This design was run with modified .lib files in place of the original ASAP7 PDK's. Gate delays, capacitances and power were changed (see the excerpt below), so these are not the results of the original ASAP7. The PDK's .lef, .gds and wire RC files are unchanged.

**config.mk**
```make
export PLATFORM = asap7
export DESIGN_NAME = bpm_avg_calculator_flat
export DESIGN_NICKNAME = d
export VERILOG_FILES = /design/src/rtl/bpm_avg_if.sv /design/src/rtl/bpm_avg_calculator.sv /design/src/flat_wrapper.sv
export SDC_FILE = /design/constraint.sdc
export NUM_CORES = 1
export LEC_CHECK = 0
export BC_NLDM_LIB_FILES = /design/modified/asap7sc7p5t_AO_RVT_FF_nldm_211120.lib /design/modified/asap7sc7p5t_INVBUF_RVT_FF_nldm_220122.lib /design/modified/asap7sc7p5t_OA_RVT_FF_nldm_211120.lib /design/modified/asap7sc7p5t_SIMPLE_RVT_FF_nldm_211120.lib /design/modified/asap7sc7p5t_SEQ_RVT_FF_nldm_220123.lib
export BUFFER_PORTS_ARGS = -buffer_cell BUFx2_ASAP7_75t_R
export CORE_AREA = 1.2 1.2 19.8 20
export CORNER = BC
export CTS_CLUSTER_DIAMETER = 20
export DETAILED_ROUTE_END_ITERATION = 8
export DIE_AREA = 0 0 21 21.2
export GPL_ROUTABILITY_DRIVEN = 0
export SLEW_MARGIN = 20
export SYNTH_ARGS = -nofsm -noshare
export SYNTH_HDL_FRONTEND = slang
export SYNTH_SLANG_ARGS = --single-unit
export TNS_END_PERCENT = 5
```
**constraint.sdc**
```tcl
# times in ps, capacitances in fF
create_clock -name clk -period 540 [get_ports clk]
set_clock_uncertainty 5 [all_clocks]
set_input_delay 81 -clock clk [delete_from_list [all_inputs] [get_ports clk]]
set_output_delay 81 -clock clk [all_outputs]
set_load 2 [all_outputs]
```
**src/rtl/bpm_avg_if.sv**
```systemverilog
// Handshake bundle between the interval detector, the BPM averager and the
// display/host copy logic. The averager is the slave side.
interface bpm_avg_if #(
    parameter int WIDTH = 8,
    parameter int OUT_W = 8
);
    logic [WIDTH-1:0] interval_count;
    logic             interval_valid;
    logic             interval_ready;
    logic [OUT_W-1:0] bpm_value;
    logic             bpm_valid;
    logic             bpm_copied;
    logic             bpm_reject;
    logic             overrun;

    modport master (
        output interval_count, interval_valid, bpm_copied,
        input  interval_ready, bpm_value, bpm_valid, bpm_reject, overrun
    );

    modport slave (
        input  interval_count, interval_valid, bpm_copied,
        output interval_ready, bpm_value, bpm_valid, bpm_reject, overrun
    );
endinterface

```
**src/rtl/bpm_avg_calculator.sv**
```systemverilog
// Beat-rate averager: range-checks peak-to-peak interval counts, keeps a
// ring of the last AVG_DEPTH good intervals and converts their mean into a
// rounded BPM value with a 16-cycle restoring divider.
module bpm_avg_calculator #(
    parameter int WIDTH     = 8,
    parameter int FS        = 25,
    parameter int AVG_DEPTH = 4,
    parameter int BPM_MIN   = 30,
    parameter int BPM_MAX   = 220,
    parameter int OUT_W     = 8
) (
    input  logic      clk,
    input  logic      rst_n,
    input  logic      en,
    input  logic      clear_hist,
    bpm_avg_if.slave  bus
);
    localparam int K      = 60 * FS;                         // ticks per minute
    localparam int IMAX   = K / BPM_MIN;                     // longest legal interval
    localparam int IMIN   = (K + BPM_MAX - 1) / BPM_MAX;     // shortest legal interval
    localparam int LOG_D  = $clog2(AVG_DEPTH);
    localparam int PTR_W  = (LOG_D > 0) ? LOG_D : 1;
    localparam int SUM_W  = WIDTH + LOG_D;
    localparam int FILL_W = $clog2(AVG_DEPTH + 1);
    localparam int N_MAX  = K * AVG_DEPTH + ((2 ** SUM_W - 1) >> 1);
    localparam int N_W    = ($clog2(N_MAX + 1) > 16) ? $clog2(N_MAX + 1) : 16;
    localparam int Q_W    = 16;
    localparam int SAT    = (1 << OUT_W) - 1;

    typedef enum logic [1:0] {IDLE, LOAD, DIV, DONE} state_t;

    state_t            state;
    logic [WIDTH-1:0]  hist [AVG_DEPTH];
    logic [PTR_W-1:0]  wr_ptr;
    logic [SUM_W-1:0]  sum;
    logic [FILL_W-1:0] fill;
    logic [WIDTH-1:0]  int_q;
    logic [SUM_W-1:0]  div_d;
    logic [SUM_W-1:0]  rem;
    logic [Q_W-1:0]    q_sh;
    logic [3:0]        bit_cnt;
    logic [OUT_W-1:0]  bpm_value_q;
    logic              bpm_valid_q;
    logic              reject_q;
    logic              overrun_q;

    logic              ready;
    logic              in_range;
    logic [WIDTH-1:0]  evicted;
    logic [SUM_W-1:0]  new_sum;
    logic [FILL_W-1:0] new_fill;
    logic [N_W-1:0]    num;
    logic [SUM_W:0]    trial;
    logic              take;
    logic [SUM_W-1:0]  diff;

    // Ready is forced low while reset is asserted so every output reads 0.
    assign ready    = rst_n && en && (state == IDLE) && !bpm_valid_q;
    assign in_range = (int'(bus.interval_count) >= IMIN) &&
                      (int'(bus.interval_count) <= IMAX);

    // Running-sum update: the slot about to be overwritten only counts once
    // the ring has wrapped.
    assign evicted  = (fill == FILL_W'(AVG_DEPTH)) ? hist[wr_ptr] : '0;
    assign new_sum  = sum + SUM_W'(int_q) - SUM_W'(evicted);
    assign new_fill = (fill == FILL_W'(AVG_DEPTH)) ? fill : fill + FILL_W'(1);
    // Adding half the divisor turns the truncating divide into round-half-up.
    assign num      = N_W'(K) * N_W'(new_fill) + N_W'(new_sum >> 1);

    // One restoring-divide step: shift in the next dividend bit, subtract
    // the divisor when it fits. The true difference is below div_d, so the
    // low SUM_W bits of the subtraction are exact.
    assign trial = {rem, q_sh[Q_W-1]};
    assign take  = trial >= {1'b0, div_d};
    assign diff  = trial[SUM_W-1:0] - div_d;

    assign bus.interval_ready = ready;
    assign bus.bpm_value      = bpm_value_q;
    assign bus.bpm_valid      = bpm_valid_q;
    assign bus.bpm_reject     = reject_q;
    assign bus.overrun        = overrun_q;

    // Control FSM, history ring, divider datapath and registered outputs.
    always_ff @(posedge clk or negedge rst_n) begin
        if (!rst_n) begin
            state       <= IDLE;
            // NOTE: the history is a handful of registers, not a RAM, so it is
            // reset along with everything else and never holds stale samples.
            for (int i = 0; i < AVG_DEPTH; i++) hist[i] <= '0;
            wr_ptr      <= '0;
            sum         <= '0;
            fill        <= '0;
            int_q       <= '0;
            div_d       <= '0;
            rem         <= '0;
            q_sh        <= '0;
            bit_cnt     <= '0;
            bpm_value_q <= '0;
            bpm_valid_q <= 1'b0;
            reject_q    <= 1'b0;
            overrun_q   <= 1'b0;
        end else begin
            // NOTE: non-blocking assignments let every branch below read the
            // pre-edge values, so later defaults cannot leak into earlier logic.
            reject_q  <= 1'b0;
            overrun_q <= 1'b0;

            if (bpm_valid_q && bus.bpm_copied) bpm_valid_q <= 1'b0;
            if (en && bus.interval_valid && !ready) overrun_q <= 1'b1;

            if (clear_hist) begin
                // Flush wins over everything, including an accept on this edge.
                for (int i = 0; i < AVG_DEPTH; i++) hist[i] <= '0;
                wr_ptr <= '0;
                sum    <= '0;
                fill   <= '0;
                state  <= IDLE;
            end else if (!en) begin
                state <= IDLE;
            end else begin
                case (state)
                    IDLE: begin
                        if (bus.interval_valid && ready) begin
                            if (in_range) begin
                                int_q <= bus.interval_count;
                                state <= LOAD;
                            end else begin
                                reject_q <= 1'b1;
                            end
                        end
                    end
                    LOAD: begin
                        hist[wr_ptr] <= int_q;
                        wr_ptr  <= (wr_ptr == PTR_W'(AVG_DEPTH - 1)) ? '0 : wr_ptr + PTR_W'(1);
                        sum     <= new_sum;
                        fill    <= new_fill;
                        div_d   <= new_sum;
                        rem     <= SUM_W'(num >> Q_W);
                        q_sh    <= num[Q_W-1:0];
                        bit_cnt <= '0;
                        state   <= DIV;
                    end
                    DIV: begin
                        rem     <= take ? diff : trial[SUM_W-1:0];
                        q_sh    <= {q_sh[Q_W-2:0], take};
                        bit_cnt <= bit_cnt + 4'd1;
                        if (bit_cnt == 4'd15) state <= DONE;
                    end
                    DONE: begin
                        bpm_value_q <= (int'(q_sh) > SAT) ? '1 : q_sh[OUT_W-1:0];
                        bpm_valid_q <= 1'b1;
                        state       <= IDLE;
                    end
                    default: state <= IDLE;
                endcase
            end
        end
    end
endmodule

```
**src/flat_wrapper.sv**
```systemverilog
// flat-port wrapper written by rule: the top's interface ports become plain ports
module bpm_avg_calculator_flat 
#(
    parameter int WIDTH     = 8,
    parameter int FS        = 25,
    parameter int AVG_DEPTH = 4,
    parameter int BPM_MIN   = 30,
    parameter int BPM_MAX   = 220,
    parameter int OUT_W     = 8
)
  (clk, rst_n, en, clear_hist, bus_interval_count, bus_interval_valid, bus_bpm_copied, bus_interval_ready, bus_bpm_value, bus_bpm_valid, bus_bpm_reject, bus_overrun);
  bpm_avg_if #(.WIDTH(WIDTH), .OUT_W(OUT_W)) bus_i ();
  input  logic clk;
  input  logic rst_n;
  input  logic en;
  input  logic clear_hist;
  input wire logic [$bits(bus_i.interval_count)-1:0] bus_interval_count;
  input wire logic [$bits(bus_i.interval_valid)-1:0] bus_interval_valid;
  input wire logic [$bits(bus_i.bpm_copied)-1:0] bus_bpm_copied;
  output wire logic [$bits(bus_i.interval_ready)-1:0] bus_interval_ready;
  output wire logic [$bits(bus_i.bpm_value)-1:0] bus_bpm_value;
  output wire logic [$bits(bus_i.bpm_valid)-1:0] bus_bpm_valid;
  output wire logic [$bits(bus_i.bpm_reject)-1:0] bus_bpm_reject;
  output wire logic [$bits(bus_i.overrun)-1:0] bus_overrun;
  assign bus_i.interval_count = bus_interval_count;
  assign bus_i.interval_valid = bus_interval_valid;
  assign bus_i.bpm_copied = bus_bpm_copied;
  assign bus_interval_ready = bus_i.interval_ready;
  assign bus_bpm_value = bus_i.bpm_value;
  assign bus_bpm_valid = bus_i.bpm_valid;
  assign bus_bpm_reject = bus_i.bpm_reject;
  assign bus_overrun = bus_i.overrun;
  bpm_avg_calculator #(.WIDTH(WIDTH), .FS(FS), .AVG_DEPTH(AVG_DEPTH), .BPM_MIN(BPM_MIN), .BPM_MAX(BPM_MAX), .OUT_W(OUT_W)) u_core (.clk(clk), .rst_n(rst_n), .en(en), .clear_hist(clear_hist), .bus(bus_i));
endmodule
```
**asap7_excerpts/config.mk**
```make
# Some lines of asap7/config.mk
# The design's config.mk overrides what is set with ?=.
export DONT_USE_CELLS          = *x1p*_ASAP7* *xp*_ASAP7*
export DONT_USE_CELLS          += SDF* ICG*
export PLACE_DENSITY ?= 0.60
export MIN_ROUTING_LAYER       ?= M2
export MIN_CLK_ROUTING_LAYER   ?= M4
export MAX_ROUTING_LAYER       ?= M7
```
**asap7_excerpts/tech.lef**
```lef
# Some lines of asap7/lef/asap7_tech_1x_201209.lef
LAYER M1
  TYPE ROUTING ;
  DIRECTION VERTICAL ;
  PITCH 0.036 ;
  WIDTH 0.018 ;
END M1
LAYER M2
  TYPE ROUTING ;
  DIRECTION HORIZONTAL ;
  WIDTH 0.018 ;
  PITCH 0.045 0.036 ;
END M2
LAYER M3
  TYPE ROUTING ;
  DIRECTION VERTICAL ;
  PITCH 0.036 ;
  WIDTH 0.018 ;
END M3
LAYER M4
  TYPE ROUTING ;
  DIRECTION HORIZONTAL ;
  PITCH 0.048 ;
  WIDTH 0.024 ;
END M4
LAYER M5
  TYPE ROUTING ;
  DIRECTION VERTICAL ;
  PITCH 0.048 ;
  WIDTH 0.024 ;
END M5
LAYER M6
  TYPE ROUTING ;
  DIRECTION HORIZONTAL ;
  PITCH 0.064 ;
  WIDTH 0.032 ;
END M6
LAYER M7
  TYPE ROUTING ;
  DIRECTION VERTICAL ;
  PITCH 0.064 ;
  WIDTH 0.032 ;
  TYPE ROUTING ;
  DIRECTION VERTICAL ;
END M7
# Some lines of asap7/lef/asap7sc7p5t_28_R_1x_220121a.lef
SITE asap7sc7p5t
  CLASS CORE ;
  SIZE 0.054 BY 0.270 ;
END asap7sc7p5t
```
**asap7_excerpts/setRC.tcl**
```tcl
# Some lines of asap7/setRC.tcl
# Resistance in kohm and capacitance in fF, per um of wire. Final timing uses extracted values instead.
set_layer_rc -layer M2 -resistance 4.62311E-02 -capacitance 1.84542E-01
set_layer_rc -layer M3 -resistance 3.63251E-02 -capacitance 1.53955E-01
set_layer_rc -layer M4 -resistance 2.03083E-02 -capacitance 1.89434E-01
set_layer_rc -layer M5 -resistance 1.93005E-02 -capacitance 1.71593E-01
set_layer_rc -layer M6 -resistance 1.18619E-02 -capacitance 1.76146E-01
set_layer_rc -layer M7 -resistance 1.25311E-02 -capacitance 1.47030E-01
set_wire_rc -signal -resistance 3.23151E-02 -capacitance 1.73323E-01
set_wire_rc -clock -resistance 5.13971E-02 -capacitance 1.44549E-01
```
**asap7_excerpts/modified/cells.lib**
```liberty
/* modified .lib (not the original values) */
/* Excerpt of the modified library that the flow read. It holds, for a selection of cell families,
   the type with the most instances after synthesis of run 1. Some cells of the worst setup path
   after layout of run 1 are included. Delay tables are given for some arcs of that path, cut to the
   rows and columns near its slews and loads. Of an arc's conditions, only those that set its delay
   on the path are kept. Further tables are examples, with their first few index points only. Units
   and nominal conditions, the same in each file, are given once. Other cells, attributes and tables
   are omitted. */
/* /design/modified/asap7sc7p5t_AO_RVT_FF_nldm_211120.lib (modified) */
library (asap7sc7p5t_AO_RVT_FF_nldm_211120) {
  delay_model : table_lookup;
  capacitive_load_unit (1,ff);
  leakage_power_unit : "1pW";
  time_unit : "1ps";
  voltage_unit : "1V";
  nom_voltage : 0.77;
  lu_table_template (delay_template_7x7_x1) {
    variable_1 : input_net_transition;
    variable_2 : total_output_net_capacitance;
  }
  cell (AO21x1_ASAP7_75t_R) {
    area : 0.08748;
    leakage_power () {
      value : 79.5546;
    }
    pin (Y) {
      direction : output;
      function : "(A1 * A2) + (B)";
    }
    pin (A1) {
      direction : input;
      capacitance : 0.682009;
      rise_capacitance : 0.682009;
      fall_capacitance : 0.672757;
    }
    pin (A2) {
      direction : input;
      capacitance : 0.69759;
      rise_capacitance : 0.69759;
      fall_capacitance : 0.697401;
    }
    pin (B) {
      direction : input;
      capacitance : 0.697909;
      rise_capacitance : 0.6895;
      fall_capacitance : 0.697909;
    }
  }
  cell (AO31x2_ASAP7_75t_R) {
    area : 0.23328;
    pin (Y) {
      direction : output;
      function : "(A1 * A2 * A3) + (B)";
      timing () {
        related_pin : "B";
        timing_sense : positive_unate;
        timing_type : combinational;
        when : "(A1 * A2 * !A3)";
        cell_fall (delay_template_7x7_x1) {
          index_1 ("20, 40, 80");
          index_2 ("1.44, 2.88");
          values ( \
            "24.5033, 27.3555", \
            "29.9121, 32.8824", \
            "36.7703, 39.8971" \
          );
        }
      }
    }
    pin (A1) {
      direction : input;
      capacitance : 1.36027;
      rise_capacitance : 1.34226;
      fall_capacitance : 1.36027;
    }
    pin (A2) {
      direction : input;
      capacitance : 1.27344;
      rise_capacitance : 1.27344;
      fall_capacitance : 1.27163;
    }
    pin (A3) {
      direction : input;
      capacitance : 1.26236;
      rise_capacitance : 1.26236;
      fall_capacitance : 1.26063;
    }
    pin (B) {
      direction : input;
      capacitance : 1.09557;
      rise_capacitance : 1.09557;
      fall_capacitance : 1.09482;
    }
  }
}
/* /design/modified/asap7sc7p5t_INVBUF_RVT_FF_nldm_220122.lib (modified) */
library (asap7sc7p5t_INVBUF_RVT_FF_nldm_211120) {
  lu_table_template (delay_template_7x7_x1) {
    variable_1 : input_net_transition;
    variable_2 : total_output_net_capacitance;
  }
  cell (BUFx2_ASAP7_75t_R) {
    area : 0.0729;
    leakage_power () {
      value : 147.864;
    }
    pin (Y) {
      direction : output;
      function : "A";
    }
    pin (A) {
      direction : input;
      capacitance : 0.577042;
      rise_capacitance : 0.577042;
      fall_capacitance : 0.576706;
    }
  }
  cell (BUFx3_ASAP7_75t_R) {
    area : 0.08748;
    pin (Y) {
      direction : output;
      function : "A";
      timing () {
        related_pin : "A";
        timing_sense : positive_unate;
        timing_type : combinational;
        cell_fall (delay_template_7x7_x1) {
          index_1 ("40, 80");
          index_2 ("23.04, 46.08");
          values ( \
            "38.0583, 55.059", \
            "44.6624, 61.7021" \
          );
        }
      }
    }
    pin (A) {
      direction : input;
      capacitance : 0.693513;
      rise_capacitance : 0.693366;
      fall_capacitance : 0.693513;
    }
  }
  cell (INVx1_ASAP7_75t_R) {
    area : 0.04374;
    leakage_power () {
      value : 35.8778;
    }
    pin (Y) {
      direction : output;
      function : "!A";
      timing () {
        related_pin : "A";
        timing_sense : negative_unate;
        timing_type : combinational;
        cell_rise (delay_template_7x7_x1) {
          index_1 ("10, 20");
          index_2 ("2.88, 5.76, 11.52");
          values ( \
            "10.3223, 16.554, 28.921", \
            "13.1809, 19.4159, 31.7436" \
          );
        }
      }
    }
    pin (A) {
      direction : input;
      capacitance : 0.55381;
      rise_capacitance : 0.553779;
      fall_capacitance : 0.55381;
    }
  }
}
/* /design/modified/asap7sc7p5t_OA_RVT_FF_nldm_211120.lib (modified) */
library (asap7sc7p5t_OA_RVT_FF_nldm_211120) {
  lu_table_template (delay_template_7x7_x1) {
    variable_1 : input_net_transition;
    variable_2 : total_output_net_capacitance;
  }
  power_lut_template (power_template_7x7_x1) {
    variable_1 : input_transition_time;
    variable_2 : total_output_net_capacitance;
  }
  cell (OA211x2_ASAP7_75t_R) {
    area : 0.11664;
    leakage_power () {
      value : 147.226;
    }
    pin (Y) {
      direction : output;
      function : "(A1 * B * C) + (A2 * B * C)";
      timing () {
        related_pin : "C";
        timing_sense : positive_unate;
        timing_type : combinational;
        when : "(A1 * A2 * B)";
        cell_fall (delay_template_7x7_x1) {
          index_1 ("5, 10, 20");
          index_2 ("1.44, 2.88, 5.76");
          values ( \
            "21.4435, 23.738, 27.3834", \
            "22.6498, 24.9548, 28.6102", \
            "25.2415, 27.5504, 31.1939" \
          );
        }
      }
      internal_power () {
        related_pin : "C";
        when : "(!A1 * A2 * B)";
        rise_power (power_template_7x7_x1) {
          index_1 ("5, 10, 20");
          index_2 ("1.44, 2.88, 5.76");
          values ( \
            "0.171728, 0.176218, 0.183127", \
            "0.170136, 0.174473, 0.181443", \
            "0.168159, 0.171824, 0.173961" \
          );
        }
      }
    }
    pin (A1) {
      direction : input;
      capacitance : 0.568224;
      rise_capacitance : 0.563471;
      fall_capacitance : 0.568224;
    }
    pin (A2) {
      direction : input;
      capacitance : 0.59894;
      rise_capacitance : 0.59857;
      fall_capacitance : 0.59894;
    }
    pin (B) {
      direction : input;
      capacitance : 0.458868;
      rise_capacitance : 0.458868;
      fall_capacitance : 0.451806;
    }
    pin (C) {
      direction : input;
      capacitance : 0.469624;
      rise_capacitance : 0.469624;
      fall_capacitance : 0.461099;
    }
  }
}
/* /design/modified/asap7sc7p5t_SIMPLE_RVT_FF_nldm_211120.lib (modified) */
library (asap7sc7p5t_SIMPLE_RVT_FF_nldm_250407) {
  lu_table_template (delay_template_7x7) {
    variable_1 : input_net_transition;
    variable_2 : total_output_net_capacitance;
  }
  power_lut_template (power_template_7x7) {
    variable_1 : input_transition_time;
    variable_2 : total_output_net_capacitance;
  }
  cell (AND2x2_ASAP7_75t_R) {
    area : 0.08748;
    cell_leakage_power : 155.362;
    leakage_power () {
      value : 155.362;
    }
    pin (Y) {
      direction : output;
      function : "(A * B)";
    }
    pin (A) {
      direction : input;
      capacitance : 0.548561;
      rise_capacitance : 0.548561;
      fall_capacitance : 0.537609;
    }
    pin (B) {
      direction : input;
      capacitance : 0.559701;
      rise_capacitance : 0.558855;
      fall_capacitance : 0.559701;
    }
  }
  cell (AND2x4_ASAP7_75t_R) {
    area : 0.1458;
    pin (Y) {
      direction : output;
      function : "(A * B)";
      timing () {
        related_pin : "B";
        timing_sense : positive_unate;
        timing_type : combinational;
        cell_fall (delay_template_7x7) {
          index_1 ("40, 80");
          index_2 ("2.88, 5.76, 11.52");
          values ( \
            "23.7604, 26.1918, 30.2842", \
            "30.6025, 33.2224, 37.4747" \
          );
        }
      }
    }
    pin (A) {
      direction : input;
      capacitance : 1.09444;
      rise_capacitance : 1.09444;
      fall_capacitance : 1.07251;
    }
    pin (B) {
      direction : input;
      capacitance : 1.05468;
      rise_capacitance : 1.05281;
      fall_capacitance : 1.05468;
    }
  }
  cell (MAJx2_ASAP7_75t_R) {
    area : 0.13122;
    cell_leakage_power : 133.707;
    leakage_power () {
      value : 133.707;
    }
    pin (Y) {
      direction : output;
      function : "(A * B) + (A * C) + (B * C)";
      timing () {
        related_pin : "C";
        timing_sense : positive_unate;
        timing_type : combinational;
        when : "(!A * B)";
        cell_fall (delay_template_7x7) {
          index_1 ("5, 10, 20, 40, 80");
          index_2 ("1.44, 2.88, 5.76, 11.52");
          values ( \
            "22.4005, 25.3274, 30.153, 38.5802", \
            "23.9576, 26.8818, 31.714, 40.1478", \
            "26.7664, 29.6844, 34.5192, 42.9566", \
            "31.2974, 34.2931, 39.215, 47.7227", \
            "37.8244, 40.9884, 46.052, 54.7332" \
          );
        }
      }
    }
    pin (A) {
      direction : input;
      capacitance : 0.778905;
      rise_capacitance : 0.778905;
      fall_capacitance : 0.778544;
    }
    pin (B) {
      direction : input;
      capacitance : 1.47583;
      rise_capacitance : 1.46279;
      fall_capacitance : 1.47583;
    }
    pin (C) {
      direction : input;
      capacitance : 1.27093;
      rise_capacitance : 1.26792;
      fall_capacitance : 1.27093;
    }
  }
  cell (NAND2x1_ASAP7_75t_R) {
    area : 0.08748;
    cell_leakage_power : 70.8321;
    leakage_power () {
      value : 70.8321;
    }
    pin (Y) {
      direction : output;
      function : "(!A) + (!B)";
      timing () {
        related_pin : "B";
        timing_sense : negative_unate;
        timing_type : combinational;
        cell_fall (delay_template_7x7) {
          index_1 ("5, 10, 20");
          index_2 ("0.72, 1.44");
          values ( \
            "6.14634, 7.99766", \
            "7.51967, 9.73669", \
            "9.10703, 12.05" \
          );
        }
      }
      internal_power () {
        related_pin : "B";
        rise_power (power_template_7x7) {
          index_1 ("5, 10, 20");
          index_2 ("0.72, 1.44");
          values ( \
            "0.204604, 0.223698", \
            "0.186611, 0.203177", \
            "0.18025, 0.19016" \
          );
        }
      }
    }
    pin (A) {
      direction : input;
      capacitance : 0.938713;
      rise_capacitance : 0.938713;
      fall_capacitance : 0.90942;
    }
    pin (B) {
      direction : input;
      capacitance : 0.940078;
      rise_capacitance : 0.938678;
      fall_capacitance : 0.940078;
    }
  }
  cell (NOR2x1_ASAP7_75t_R) {
    area : 0.08748;
    cell_leakage_power : 80.2776;
    leakage_power () {
      value : 80.2776;
    }
    pin (Y) {
      direction : output;
      function : "(!A * !B)";
      timing () {
        related_pin : "A";
        timing_sense : negative_unate;
        timing_type : combinational;
        cell_rise (delay_template_7x7) {
          index_1 ("5, 10, 20");
          index_2 ("0.72, 1.44, 2.88");
          values ( \
            "8.3746, 10.7062, 15.2666", \
            "9.87886, 12.2849, 16.8681", \
            "11.8168, 14.6855, 19.7782" \
          );
        }
      }
    }
    pin (A) {
      direction : input;
      capacitance : 0.893341;
      rise_capacitance : 0.863255;
      fall_capacitance : 0.893341;
    }
    pin (B) {
      direction : input;
      capacitance : 0.905436;
      rise_capacitance : 0.905436;
      fall_capacitance : 0.903829;
    }
  }
  cell (OR3x1_ASAP7_75t_R) {
    area : 0.08748;
    cell_leakage_power : 68.4383;
    leakage_power () {
      value : 68.4383;
    }
    pin (Y) {
      direction : output;
      function : "(A) + (B) + (C)";
      timing () {
        related_pin : "B";
        timing_sense : positive_unate;
        timing_type : combinational;
        cell_fall (delay_template_7x7) {
          index_1 ("5, 10, 20");
          index_2 ("1.44, 2.88");
          values ( \
            "28.098, 33.5912", \
            "29.4541, 34.9406", \
            "32.2893, 37.7876" \
          );
        }
      }
    }
    pin (A) {
      direction : input;
      capacitance : 0.751749;
      rise_capacitance : 0.751749;
      fall_capacitance : 0.750337;
    }
    pin (B) {
      direction : input;
      capacitance : 0.705165;
      rise_capacitance : 0.691679;
      fall_capacitance : 0.705165;
    }
    pin (C) {
      direction : input;
      capacitance : 0.743208;
      rise_capacitance : 0.728137;
      fall_capacitance : 0.743208;
    }
  }
  cell (TIEHIx1_ASAP7_75t_R) {
    area : 0.04374;
    cell_leakage_power : 1.13295;
    leakage_power () {
      value : 1.13295;
    }
    pin (H) {
      direction : output;
      function : "1";
    }
  }
  cell (XNOR2x2_ASAP7_75t_R) {
    area : 0.16038;
    cell_leakage_power : 222.286;
    leakage_power () {
      value : 222.286;
    }
    pin (Y) {
      direction : output;
      function : "(A * B) + (!A * !B)";
      timing () {
        related_pin : "A";
        timing_sense : negative_unate;
        timing_type : combinational;
        when : "!B";
        cell_fall (delay_template_7x7) {
          index_1 ("20, 40");
          index_2 ("2.88, 5.76, 11.52");
          values ( \
            "28.9509, 32.943, 39.8684", \
            "31.998, 35.9826, 42.9183" \
          );
        }
      }
    }
    pin (A) {
      direction : input;
      capacitance : 0.963194;
      rise_capacitance : 0.957489;
      fall_capacitance : 0.963194;
    }
    pin (B) {
      direction : input;
      capacitance : 0.902763;
      rise_capacitance : 0.902763;
      fall_capacitance : 0.817213;
    }
  }
}
/* /design/modified/asap7sc7p5t_SEQ_RVT_FF_nldm_220123.lib (modified) */
library (asap7sc7p5t_SEQ_RVT_FF_nldm_220123) {
  lu_table_template (delay_template_7x7) {
    variable_1 : input_net_transition;
    variable_2 : total_output_net_capacitance;
  }
  power_lut_template (passive_power_template_7x1) {
    variable_1 : input_transition_time;
  }
  cell (DFFASRHQNx1_ASAP7_75t_R) {
    area : 0.37908;
    leakage_power () {
      value : 181.137;
    }
    pin (QN) {
      direction : output;
      function : "IQN";
      timing () {
        related_pin : "CLK";
        timing_sense : non_unate;
        timing_type : rising_edge;
        cell_fall (delay_template_7x7) {
          index_1 ("10, 20, 40");
          index_2 ("5.76, 11.52");
          values ( \
            "48.0777, 60.9719", \
            "50.4059, 63.2979", \
            "53.8466, 66.7464" \
          );
        }
      }
    }
    pin (CLK) {
      direction : input;
      capacitance : 0.598751;
      rise_capacitance : 0.598751;
      fall_capacitance : 0.59852;
      internal_power () {
        when : "(!D * !RESETN * !SETN * !QN)";
        rise_power (passive_power_template_7x1) {
          index_1 ("5, 10, 20");
          values ( \
            "0.270945, 0.267025, 0.263227" \
          );
        }
      }
    }
    pin (D) {
      direction : input;
      capacitance : 0.741881;
      rise_capacitance : 0.741881;
      fall_capacitance : 0.738408;
    }
    pin (RESETN) {
      direction : input;
      capacitance : 0.955462;
      rise_capacitance : 0.955462;
      fall_capacitance : 0.952361;
    }
    pin (SETN) {
      direction : input;
      capacitance : 1.38571;
      rise_capacitance : 1.38291;
      fall_capacitance : 1.38571;
    }
    ff (IQN,IQNN) {
      clear : "!SETN";
      clocked_on : "CLK";
      next_state : "!D";
      preset : "!RESETN";
    }
  }
}
```
Results with the modified .lib:
* Cells and area after synthesis of run 1, for the excerpt's cell types
** Cells by type
- DFFASRHQNx1 :: number 108, total area 40.941 um2
- INVx1 :: number 91, total area 3.980 um2
- NAND2x1 :: number 80, total area 6.998 um2
- OA211x2 :: number 76, total area 8.865 um2
- AO21x1 :: number 49, total area 4.287 um2
- BUFx2 :: number 44, total area 3.208 um2
- OR3x1 :: number 32, total area 2.799 um2
- XNOR2x2 :: number 30, total area 4.811 um2
- AND2x2 :: number 22, total area 1.925 um2
- NOR2x1 :: number 22, total area 1.925 um2
- MAJx2 :: number 17, total area 2.231 um2
- AO31x2 :: number 4, total area 0.933 um2
- AND2x4 :: number 4, total area 0.583 um2
- TIEHIx1 :: number 1, total area 0.044 um2
- other types (27) :: number 173, total area 22.468 um2
- all cells :: number 753, total area 105.997 um2

* Slew, load and delay along the final worst setup path of run 1
With extracted wires. A load is pins plus wire; the timer also models wire resistance, so a delay can differ from the table's value at that load.
** Launch
- Kind :: register -> register
- Launch clock arrival :: 48.6 ps
** Arc by arc
- DFFASRHQNx1 :: timing arc CLK -> QN, edges rise -> fall, wire delay to the input 0.0 ps, slew at the input 24.5 ps, fanout 9, load capacitance 7.33 fF, cell delay 54.5 ps
- BUFx3 :: timing arc A -> Y, edges fall -> fall, wire delay to the input 0.3 ps, slew at the input 41.3 ps, fanout 26, load capacitance 23.76 fF, cell delay 35.1 ps
- AND2x4 :: timing arc B -> Y, edges fall -> fall, wire delay to the input 3.0 ps, slew at the input 46.3 ps, fanout 2, load capacitance 2.29 fF, cell delay 24.3 ps
- AOI211x1 :: timing arc B -> Y, edges fall -> rise, wire delay to the input 0.2 ps, slew at the input 8.0 ps, fanout 2, load capacitance 1.72 fF, cell delay 17.8 ps
- OA21x2 :: timing arc A2 -> Y, edges rise -> rise, wire delay to the input 0.2 ps, slew at the input 30.6 ps, fanout 2, load capacitance 1.92 fF, cell delay 17.4 ps
- XNOR2x2 :: timing arc B -> Y, edges rise -> fall, wire delay to the input 0.3 ps, slew at the input 8.5 ps, fanout 2, load capacitance 1.87 fF, cell delay 24.6 ps
- NAND2x1 :: timing arc B -> Y, edges fall -> rise, wire delay to the input 0.1 ps, slew at the input 9.5 ps, fanout 1, load capacitance 2.69 fF, cell delay 15.9 ps
- FAx1 :: timing arc B -> CON, edges rise -> fall, wire delay to the input 0.2 ps, slew at the input 29.6 ps, fanout 2, load capacitance 2.36 fF, cell delay 29.9 ps
- MAJx2 :: timing arc C -> Y, edges fall -> fall, wire delay to the input 0.2 ps, slew at the input 51.2 ps, fanout 3, load capacitance 3.55 fF, cell delay 37.1 ps
- AOI21x1 :: timing arc A2 -> Y, edges fall -> rise, wire delay to the input 0.5 ps, slew at the input 17.1 ps, fanout 1, load capacitance 1.03 fF, cell delay 14.1 ps
- XNOR2x2 :: timing arc A -> Y, edges rise -> fall, wire delay to the input 0.1 ps, slew at the input 23.7 ps, fanout 5, load capacitance 4.81 fF, cell delay 31.8 ps
- INVx1 :: timing arc A -> Y, edges fall -> rise, wire delay to the input 0.5 ps, slew at the input 17.1 ps, fanout 2, load capacitance 3.00 fF, cell delay 12.6 ps
- FAx1 :: timing arc CI -> CON, edges rise -> fall, wire delay to the input 0.2 ps, slew at the input 17.8 ps, fanout 3, load capacitance 2.81 fF, cell delay 27.0 ps
- AO31x2 :: timing arc B -> Y, edges fall -> fall, wire delay to the input 0.1 ps, slew at the input 41.3 ps, fanout 1, load capacitance 1.35 fF, cell delay 29.9 ps
- MAJx2 :: timing arc C -> Y, edges fall -> fall, wire delay to the input 0.1 ps, slew at the input 9.5 ps, fanout 3, load capacitance 1.81 fF, cell delay 24.5 ps
- OA211x2 :: timing arc C -> Y, edges fall -> fall, wire delay to the input 0.2 ps, slew at the input 11.9 ps, fanout 1, load capacitance 0.78 fF, cell delay 22.1 ps
- OR3x1 :: timing arc B -> Y, edges fall -> fall, wire delay to the input 0.1 ps, slew at the input 7.4 ps, fanout 2, load capacitance 1.60 fF, cell delay 29.4 ps
- XNOR2x2 :: timing arc B -> Y, edges fall -> rise, wire delay to the input 0.1 ps, slew at the input 16.9 ps, fanout 1, load capacitance 1.10 fF, cell delay 21.6 ps
- NAND2x1 :: timing arc B -> Y, edges rise -> fall, wire delay to the input 0.1 ps, slew at the input 7.4 ps, fanout 1, load capacitance 1.33 fF, cell delay 8.5 ps
- AOI22x1 :: timing arc B1 -> Y, edges fall -> rise, wire delay to the input 0.1 ps, slew at the input 20.3 ps, fanout 1, load capacitance 1.01 fF, cell delay 17.5 ps
** At the end point
- Arrival time :: 550.7 ps
- Required time :: 571.9 ps
- Slack :: 21.2 ps

Results with the modified .lib:
==> flow_metrics.env, run 1 <==
export IMPL_outcome="complete, no violations"
export IMPL_syn_avg_cell_area_um2=0.141
export IMPL_dieArea_um2=445
export IMPL_cts_sinks=108
export IMPL_synth_area_leaders="DFFASRHQNx1 39%, OA211x2 8.4%, NAND2x1 6.6%, XNOR2x2 4.5%, AO21x1 4.0%"
export IMPL_path_buf_inv=2
export IMPL_cts_inserted_buffers=9
export IMPL_cts_resized_gates=0
export IMPL_cp_top_family="compound AO/OA/AOI/OAI gates"
export IMPL_nFillCells=1640
export IMPL_critPathMaxFanout=26
export IMPL_worstPathRequired_ps=572
export IMPL_slowest_delay_ps=54
export IMPL_synth_ff_type="DFFASRHQNx1"
export IMPL_cts_root_buffer="BUFx4"
export IMPL_cts_tree="built"
export IMPL_endpoint_kind="register"
export IMPL_postRouteAntennaNets=0
export IMPL_synth_area_leader_cell="DFFASRHQNx1"
export IMPL_synthArstFlopShare_pct=100
export IMPL_layout_nets=895
export IMPL_p_per_area_nw_per_um2=6490
export IMPL_multi_input_comb_area_um2=57.3
export IMPL_rsz0062_at_grt="false"
export IMPL_crit_path_start_kind="register"
export IMPL_grt_usage_pct=5.69
export IMPL_cp_data_arrival_time_ps=551
export IMPL_overflow=0
export IMPL_crit_chain="BUFx3 -> AND2x4 -> AOI211x1 -> OA21x2 -> XNOR2x2 -> NAND2x1 -> FAx1 -> MAJx2 -> AOI21x1 -> XNOR2x2 -> INVx1 -> FAx1 -> AO31x2 -> MAJx2 -> OA211x2 -> OR3x1 -> XNOR2x2 -> NAND2x1 -> AOI22x1"
export IMPL_grt_pass1_vias=6421
export IMPL_cts_setup_buffers=0
export IMPL_portBuffers=25
export IMPL_clkSlewWorstSetupHoldPaths_ps=26
export IMPL_syn_to_final_growth_pct=10.5
export IMPL_use_m4_pct=1.47
export IMPL_core_area_um2=345
export IMPL_maxSlewHeadroom_pct=37.6
export IMPL_final_cell_area_um2=117
export IMPL_leakage_nw=78.7
export IMPL_drt_wl_total_um=2100
export IMPL_max_slew_worst_pin_slew_ps=200
export IMPL_regArea_um2=40.9
export IMPL_place_area_um2=115
export IMPL_syn_instance_count=753
export IMPL_pre_cts_ws_ps=5.19
export IMPL_busiest_layer="M2"
export IMPL_setup_viol=0
export IMPL_timing_final_crit_share_pct=96.1
export IMPL_finalMaxSlewViolations=0
export IMPL_grt_max_degree=107
export IMPL_cts_max_level=3
export IMPL_synth_top_cell_area_share_pct=38.6
export IMPL_grt_pass1_wl_um=3320
export IMPL_clk_path_buf_depth=2
export IMPL_insertion_delay_ps=51
export IMPL_wl_per_cell_um=2.08
export IMPL_first_pass_iters=4
export IMPL_cap_violations=0
export IMPL_hold_class="in -> async"
export IMPL_die_w_um=21
export IMPL_post_route_util_pct=34.0
export IMPL_hpwl_um=1500
export IMPL_vias_per_cell=7.17
export IMPL_syn_area_um2=106
export IMPL_tns_ps=0
export IMPL_ioPinCount=26
export IMPL_die_h_um=21.2
export IMPL_drt_iter0_markers=188
export IMPL_ys_ff_latch=108
export IMPL_use_m3_pct=11.2
export IMPL_synth_top_cells_by_count="108 x DFFASRHQNx1, 91 x INVx1, 80 x NAND2x1"
export IMPL_synthMostInstantiatedCell="DFFASRHQNx1"
export IMPL_vias=7259
export IMPL_crit_type="reg -> reg"
export IMPL_hold_viol=0
export IMPL_initial_utilization_pct=30.7
export IMPL_r2r_start="u_core.wr_ptr[1]"
export IMPL_setup_ws_ps=21.2
export IMPL_dp_cells=994
export IMPL_ys_seq_area_share_pct=38.6
export IMPL_fp_row_count=69
export IMPL_gr_usage_m2_pct=14.1
export IMPL_crit_start="u_core.wr_ptr[1]"
export IMPL_stdcell_count=1013
export IMPL_layout_drive_gt1_share_pct=30.1
export IMPL_cts_hold_buf=0
export IMPL_drc_errors=0
export IMPL_cpMaxStageDelayCell="DFFASRHQNx1"
export IMPL_diodes=0
export IMPL_power_total_uw=760
export IMPL_max_freq_mhz=1930
export IMPL_synth_cell_type_count=41
export IMPL_vdd_ir_drop_max_uv=2040
export IMPL_crit_top_cell="XNOR2x2"
export IMPL_hold_ws_ps=18.5
export IMPL_yosysWarnings=1
export IMPL_fin_crit_ps=519
[cells in the final DEF (no fill, tap or decap), types with 2 or more instances in the layout]
cell and n:
AO221x1 3, AOI211x1 5, BUFx2 24, OR2x2 9, BUFx4 9, AND2x2 22
BUFx3 22, INVx3 3, OR4x1 7, MAJx2 17, AND4x1 9, NAND2x1 79
AOI21x1 15, NOR2x1 21, DFFASRHQNx1 108, AND5x1 2, INVx1 91, AO32x1 10
AO22x1 2, OR3x1 32, OA21x2 15, AND3x1 22, AOI221x1 2, OAI21x1 17
AO211x2 5, TIEHIx1 108, OA31x2 4, AND2x4 4, AO21x1 49, OA211x2 76
FAx1 11, XOR2x2 9, AO31x2 4, XNOR2x2 30, AOI22x1 14, NAND3x1 2
[registers in the layout, summed over array words and instances, names as in the netlist]
register / flops
u_core.state: 2
u_core.bus.bpm_reject: 1
u_core.q_sh: 16
u_core.wr_ptr: 2
u_core.sum: 10
u_core.hist: 32
u_core.fill: 3
u_core.bus.bpm_valid: 1
u_core.div_d: 10
u_core.int_q: 8
u_core.bus.overrun: 1
u_core.bus.bpm_value: 8
u_core.rem: 10
u_core.bit_cnt: 4
[cells by family (layout without fill, tap and decap cells)]
logic type	count (synthesis)	in the layout	share of synthesized area (%)
AO/OA/AOI/OAI	224	224	25.5
AND/OR/NAND/NOR	212	212	18.2
XOR/XNOR	40	40	6.07
buffers and inverters	140	155	7.37
flip-flops	108	108	38.6
other	1	108	0.0413
adder cells (fa/ha/maj)	28	28	4.22
[final cells by class]
class / count / share of cell area, %
Timing Repair Buffer: 47 / 3.26
Tap cell: 138 / 3.43
Sequential cell: 108 / 34.9
Tie cell: 108 / 4.03
Clock inverter: 6 / 0.896
Inverter: 92 / 3.46
Multi-Input combinational cell: 504 / 48.9
Clock buffer: 10 / 1.06
[layer usage]
layer,wire [um],vias to the layer above
M4,150,42
M3,1040,323
M2,876,4186
M1,-,2708
M7,0,-
M6,0,0
M5,33,0
[report_power, final]
part	total (mW)	switching (mW)	internal [mW]	leakage (nW)
logic	0.388	0.202	0.186	65.3
registers	0.183	0.0116	0.172	11.2
clock network	0.189	0.123	0.0658	2.33
[worst paths after layout]
path | endpoint | depth (start not counted) | slack (ps)
max | u_core.q_sh[8] | 19 | 21
min | u_core.rem[4] | 1 | 19
max reg2reg | u_core.q_sh[8] | 19 | 21
min reg2reg | u_core.bus.bpm_valid | 1 | 29
max in group asynchronous | u_core.hist[15] | 2 | 414
min in group clk | u_core.bus.bpm_valid | 2 | 28
Power figures use the tool's default switching activity.
==> run 2, diff against run 1 <==
--- a/config.mk
+++ b/config.mk
@@ -13,7 +13,8 @@
 export DETAILED_ROUTE_END_ITERATION = 8
 export DIE_AREA = 0 0 21 21.2
 export GPL_ROUTABILITY_DRIVEN = 0
-export SLEW_MARGIN = 20
+export SETUP_SLACK_MARGIN = 30.0
+export SLEW_MARGIN = 30
 export SYNTH_ARGS = -nofsm -noshare
 export SYNTH_HDL_FRONTEND = slang
 export SYNTH_SLANG_ARGS = --single-unit
Results with the modified .lib:
==> run 2 against run 1 <==
Compared with the run above:
- combinational power is 1% higher
- clock power is 4% lower
- worst hold slack better by 9.2 ps
- first-iteration DRC count is 49% higher
- power is 0.48% lower
- non-clock buffer count is 4 higher
==> flow_metrics.env, run 2 (synthesized netlist as in run 1, its figures left out) <==
export IMPL_outcome="complete, no violations"
export IMPL_first_pass_iters=4
export IMPL_clockPowerShare_pct=23.9
export IMPL_clkSlewWorstSetupHoldPaths_ps=24
export IMPL_die_w_um=21
export IMPL_core_area_um2=345
export IMPL_layout_common_cells="108 x DFFASRHQNx1, 108 x TIEHIx1, 91 x INVx1"
export IMPL_vdd_ir_drop_max_uv=2060
export IMPL_hold_class="reg -> reg"
export IMPL_top_regs="u_core.hist (32), u_core.q_sh (16)"
export IMPL_dieArea_um2=445
export IMPL_switchingPower_uw=329
export IMPL_cts_root_buffer="BUFx4"
export IMPL_grt_pass1_vias=6429
export IMPL_drc_errors=0
export IMPL_top_register="u_core.hist"
export IMPL_rsz0062_at_grt="true"
export IMPL_post_route_util_pct=33.9
export IMPL_crit_type="reg -> reg"
export IMPL_regArea_um2=40.9
export IMPL_endpoint_kind="register"
export IMPL_grt_max_degree=74
export IMPL_hold_viol=0
export IMPL_cts_hold_buf=0
export IMPL_p_int_uw=427
export IMPL_cp_data_arrival_time_ps=533
export IMPL_crit_chain="BUFx3 -> NAND2x1 -> OA211x2 -> OAI21x1 -> FAx1 -> BUFx3 -> OA21x2 -> INVx1 -> AO211x2 -> AND4x1 -> NOR2x2 -> NAND2x2 -> FAx1 -> AO31x2 -> MAJx2 -> OA211x2 -> OR3x1 -> XNOR2x2 -> NAND2x1 -> AOI22x1"
export IMPL_leakage_nw=79.4
export IMPL_portBuffers=25
export IMPL_largest_reg_flops=32
export IMPL_finalMaxSlewViolations=0
export IMPL_die_h_um=21.2
export IMPL_postRouteAntennaNets=0
export IMPL_cp_top_family="compound AO/OA/AOI/OAI gates"
export IMPL_diodes=0
export IMPL_initial_utilization_pct=30.7
export IMPL_multi_input_comb_area_um2=57.3
export IMPL_pre_cts_ws_ps=10.7
export IMPL_layout_nets=899
export IMPL_setup_ws_ps=38.7
export IMPL_maxSlewHeadroom_pct=45.4
export IMPL_syn_to_final_growth_pct=10.4
export IMPL_nFillCells=1615
export IMPL_cts_sinks=108
export IMPL_setup_viol=0
export IMPL_max_freq_mhz=1990
export IMPL_comb_power_share_pct=51.9
export IMPL_cap_violations=0
export IMPL_vias=7257
export IMPL_clk_path_buf_depth=2
export IMPL_fp_row_count=69
export IMPL_sw_frac_of_total_pct=43.5
export IMPL_fin_crit_ps=501
export IMPL_overflow=0
export IMPL_wl_per_cell_um=2.07
export IMPL_path_buf_inv=3
export IMPL_worstPathRequired_ps=572
export IMPL_ioPinCount=26
export IMPL_grt_pass1_wl_um=3340
export IMPL_drt_wl_total_um=2100
export IMPL_vias_per_cell=7.14
export IMPL_tns_ps=0
export IMPL_insertion_delay_ps=51
export IMPL_cts_inserted_buffers=9
export IMPL_p_seq_share_pct=24.2
export IMPL_cts_max_level=3
export IMPL_hpwl_um=1500
export IMPL_layout_drive_gt1_share_pct=30.4
export IMPL_p_per_area_nw_per_um2=6460
export IMPL_crit_path_start_kind="register"
export IMPL_critPathMaxFanout=9
export IMPL_grt_usage_pct=5.76
export IMPL_slowest_delay_ps=52
export IMPL_cts_tree="built"
export IMPL_timing_final_crit_share_pct=92.8
export IMPL_drt_iter0_markers=281
export IMPL_max_slew_worst_pin_slew_ps=175
export IMPL_cpMaxStageDelayCell="FAx1"
## run 2: area by class of cell
| class | instances | area share (%) |
|---|---|---|
| Tap cell | 138 | 3.44 |
| Timing Repair Buffer | 51 | 3.61 |
| Tie cell | 108 | 4.04 |
| Multi-Input combinational cell | 504 | 49.0 |
| Clock buffer | 12 | 1.25 |
| Clock inverter | 3 | 0.262 |
| Sequential cell | 108 | 35.0 |
| Inverter | 92 | 3.46 |
## run 2: repair_timing
action | CTS | global route
setup endpoints to repair | 4 | 4
pin swaps | 2 | 2
setup buffers | 5 | 3
resized for setup | 0 | 1
## run 2: power by group through the flow
stage	combinational [mW]	sequential (mW)	clock [mW]
after detailed placement	0.387	0.188	0
after CTS	0.392	0.183	0.184
after floorplan	0.344	0.186	0
after global placement	0.386	0.188	0
after global routing	0.410	0.184	0.191
final	0.392	0.183	0.181
## run 2: path summary, 6_finish.rpt
kind	from	slack, ps	end	cells past startpoint
worst max register to register	u_core.wr_ptr[1]	39	u_core.q_sh[8]	20
worst min register to register	u_core.q_sh[14]	28	u_core.q_sh[15]	1
max in group asynchronous	rst_n	387	u_core.sum[5]	2
worst min-delay path	u_core.q_sh[14]	28	u_core.q_sh[15]	1
min in group asynchronous	rst_n	35	u_core.rem[4]	1
worst max-delay path	u_core.wr_ptr[1]	39	u_core.q_sh[8]	20
## run 2: stage by stage
step                      hold WS [ps]  cell area (um^2)  power, mW  std cells
final                             27.7               117      0.756       1016
after global routing              26.6               117      0.785       1016
after CTS                         26.7               117      0.758       1013
after detailed placement          28.4               115      0.575        993
after global placement            27.8               115      0.574        993
after floorplan                   26.5               111      0.531        860
## run 2: layer usage
layer / wire length, um / track usage (%) / share of wire, %
M6: 0 / 0 / 0
M2: 888 / 14.7 / 42
M7: 0 / 0 / 0
M5: 33 / 0.887 / 1.6
M3: 1040 / 11.2 / 49
M4: 140 / 1.32 / 6.7
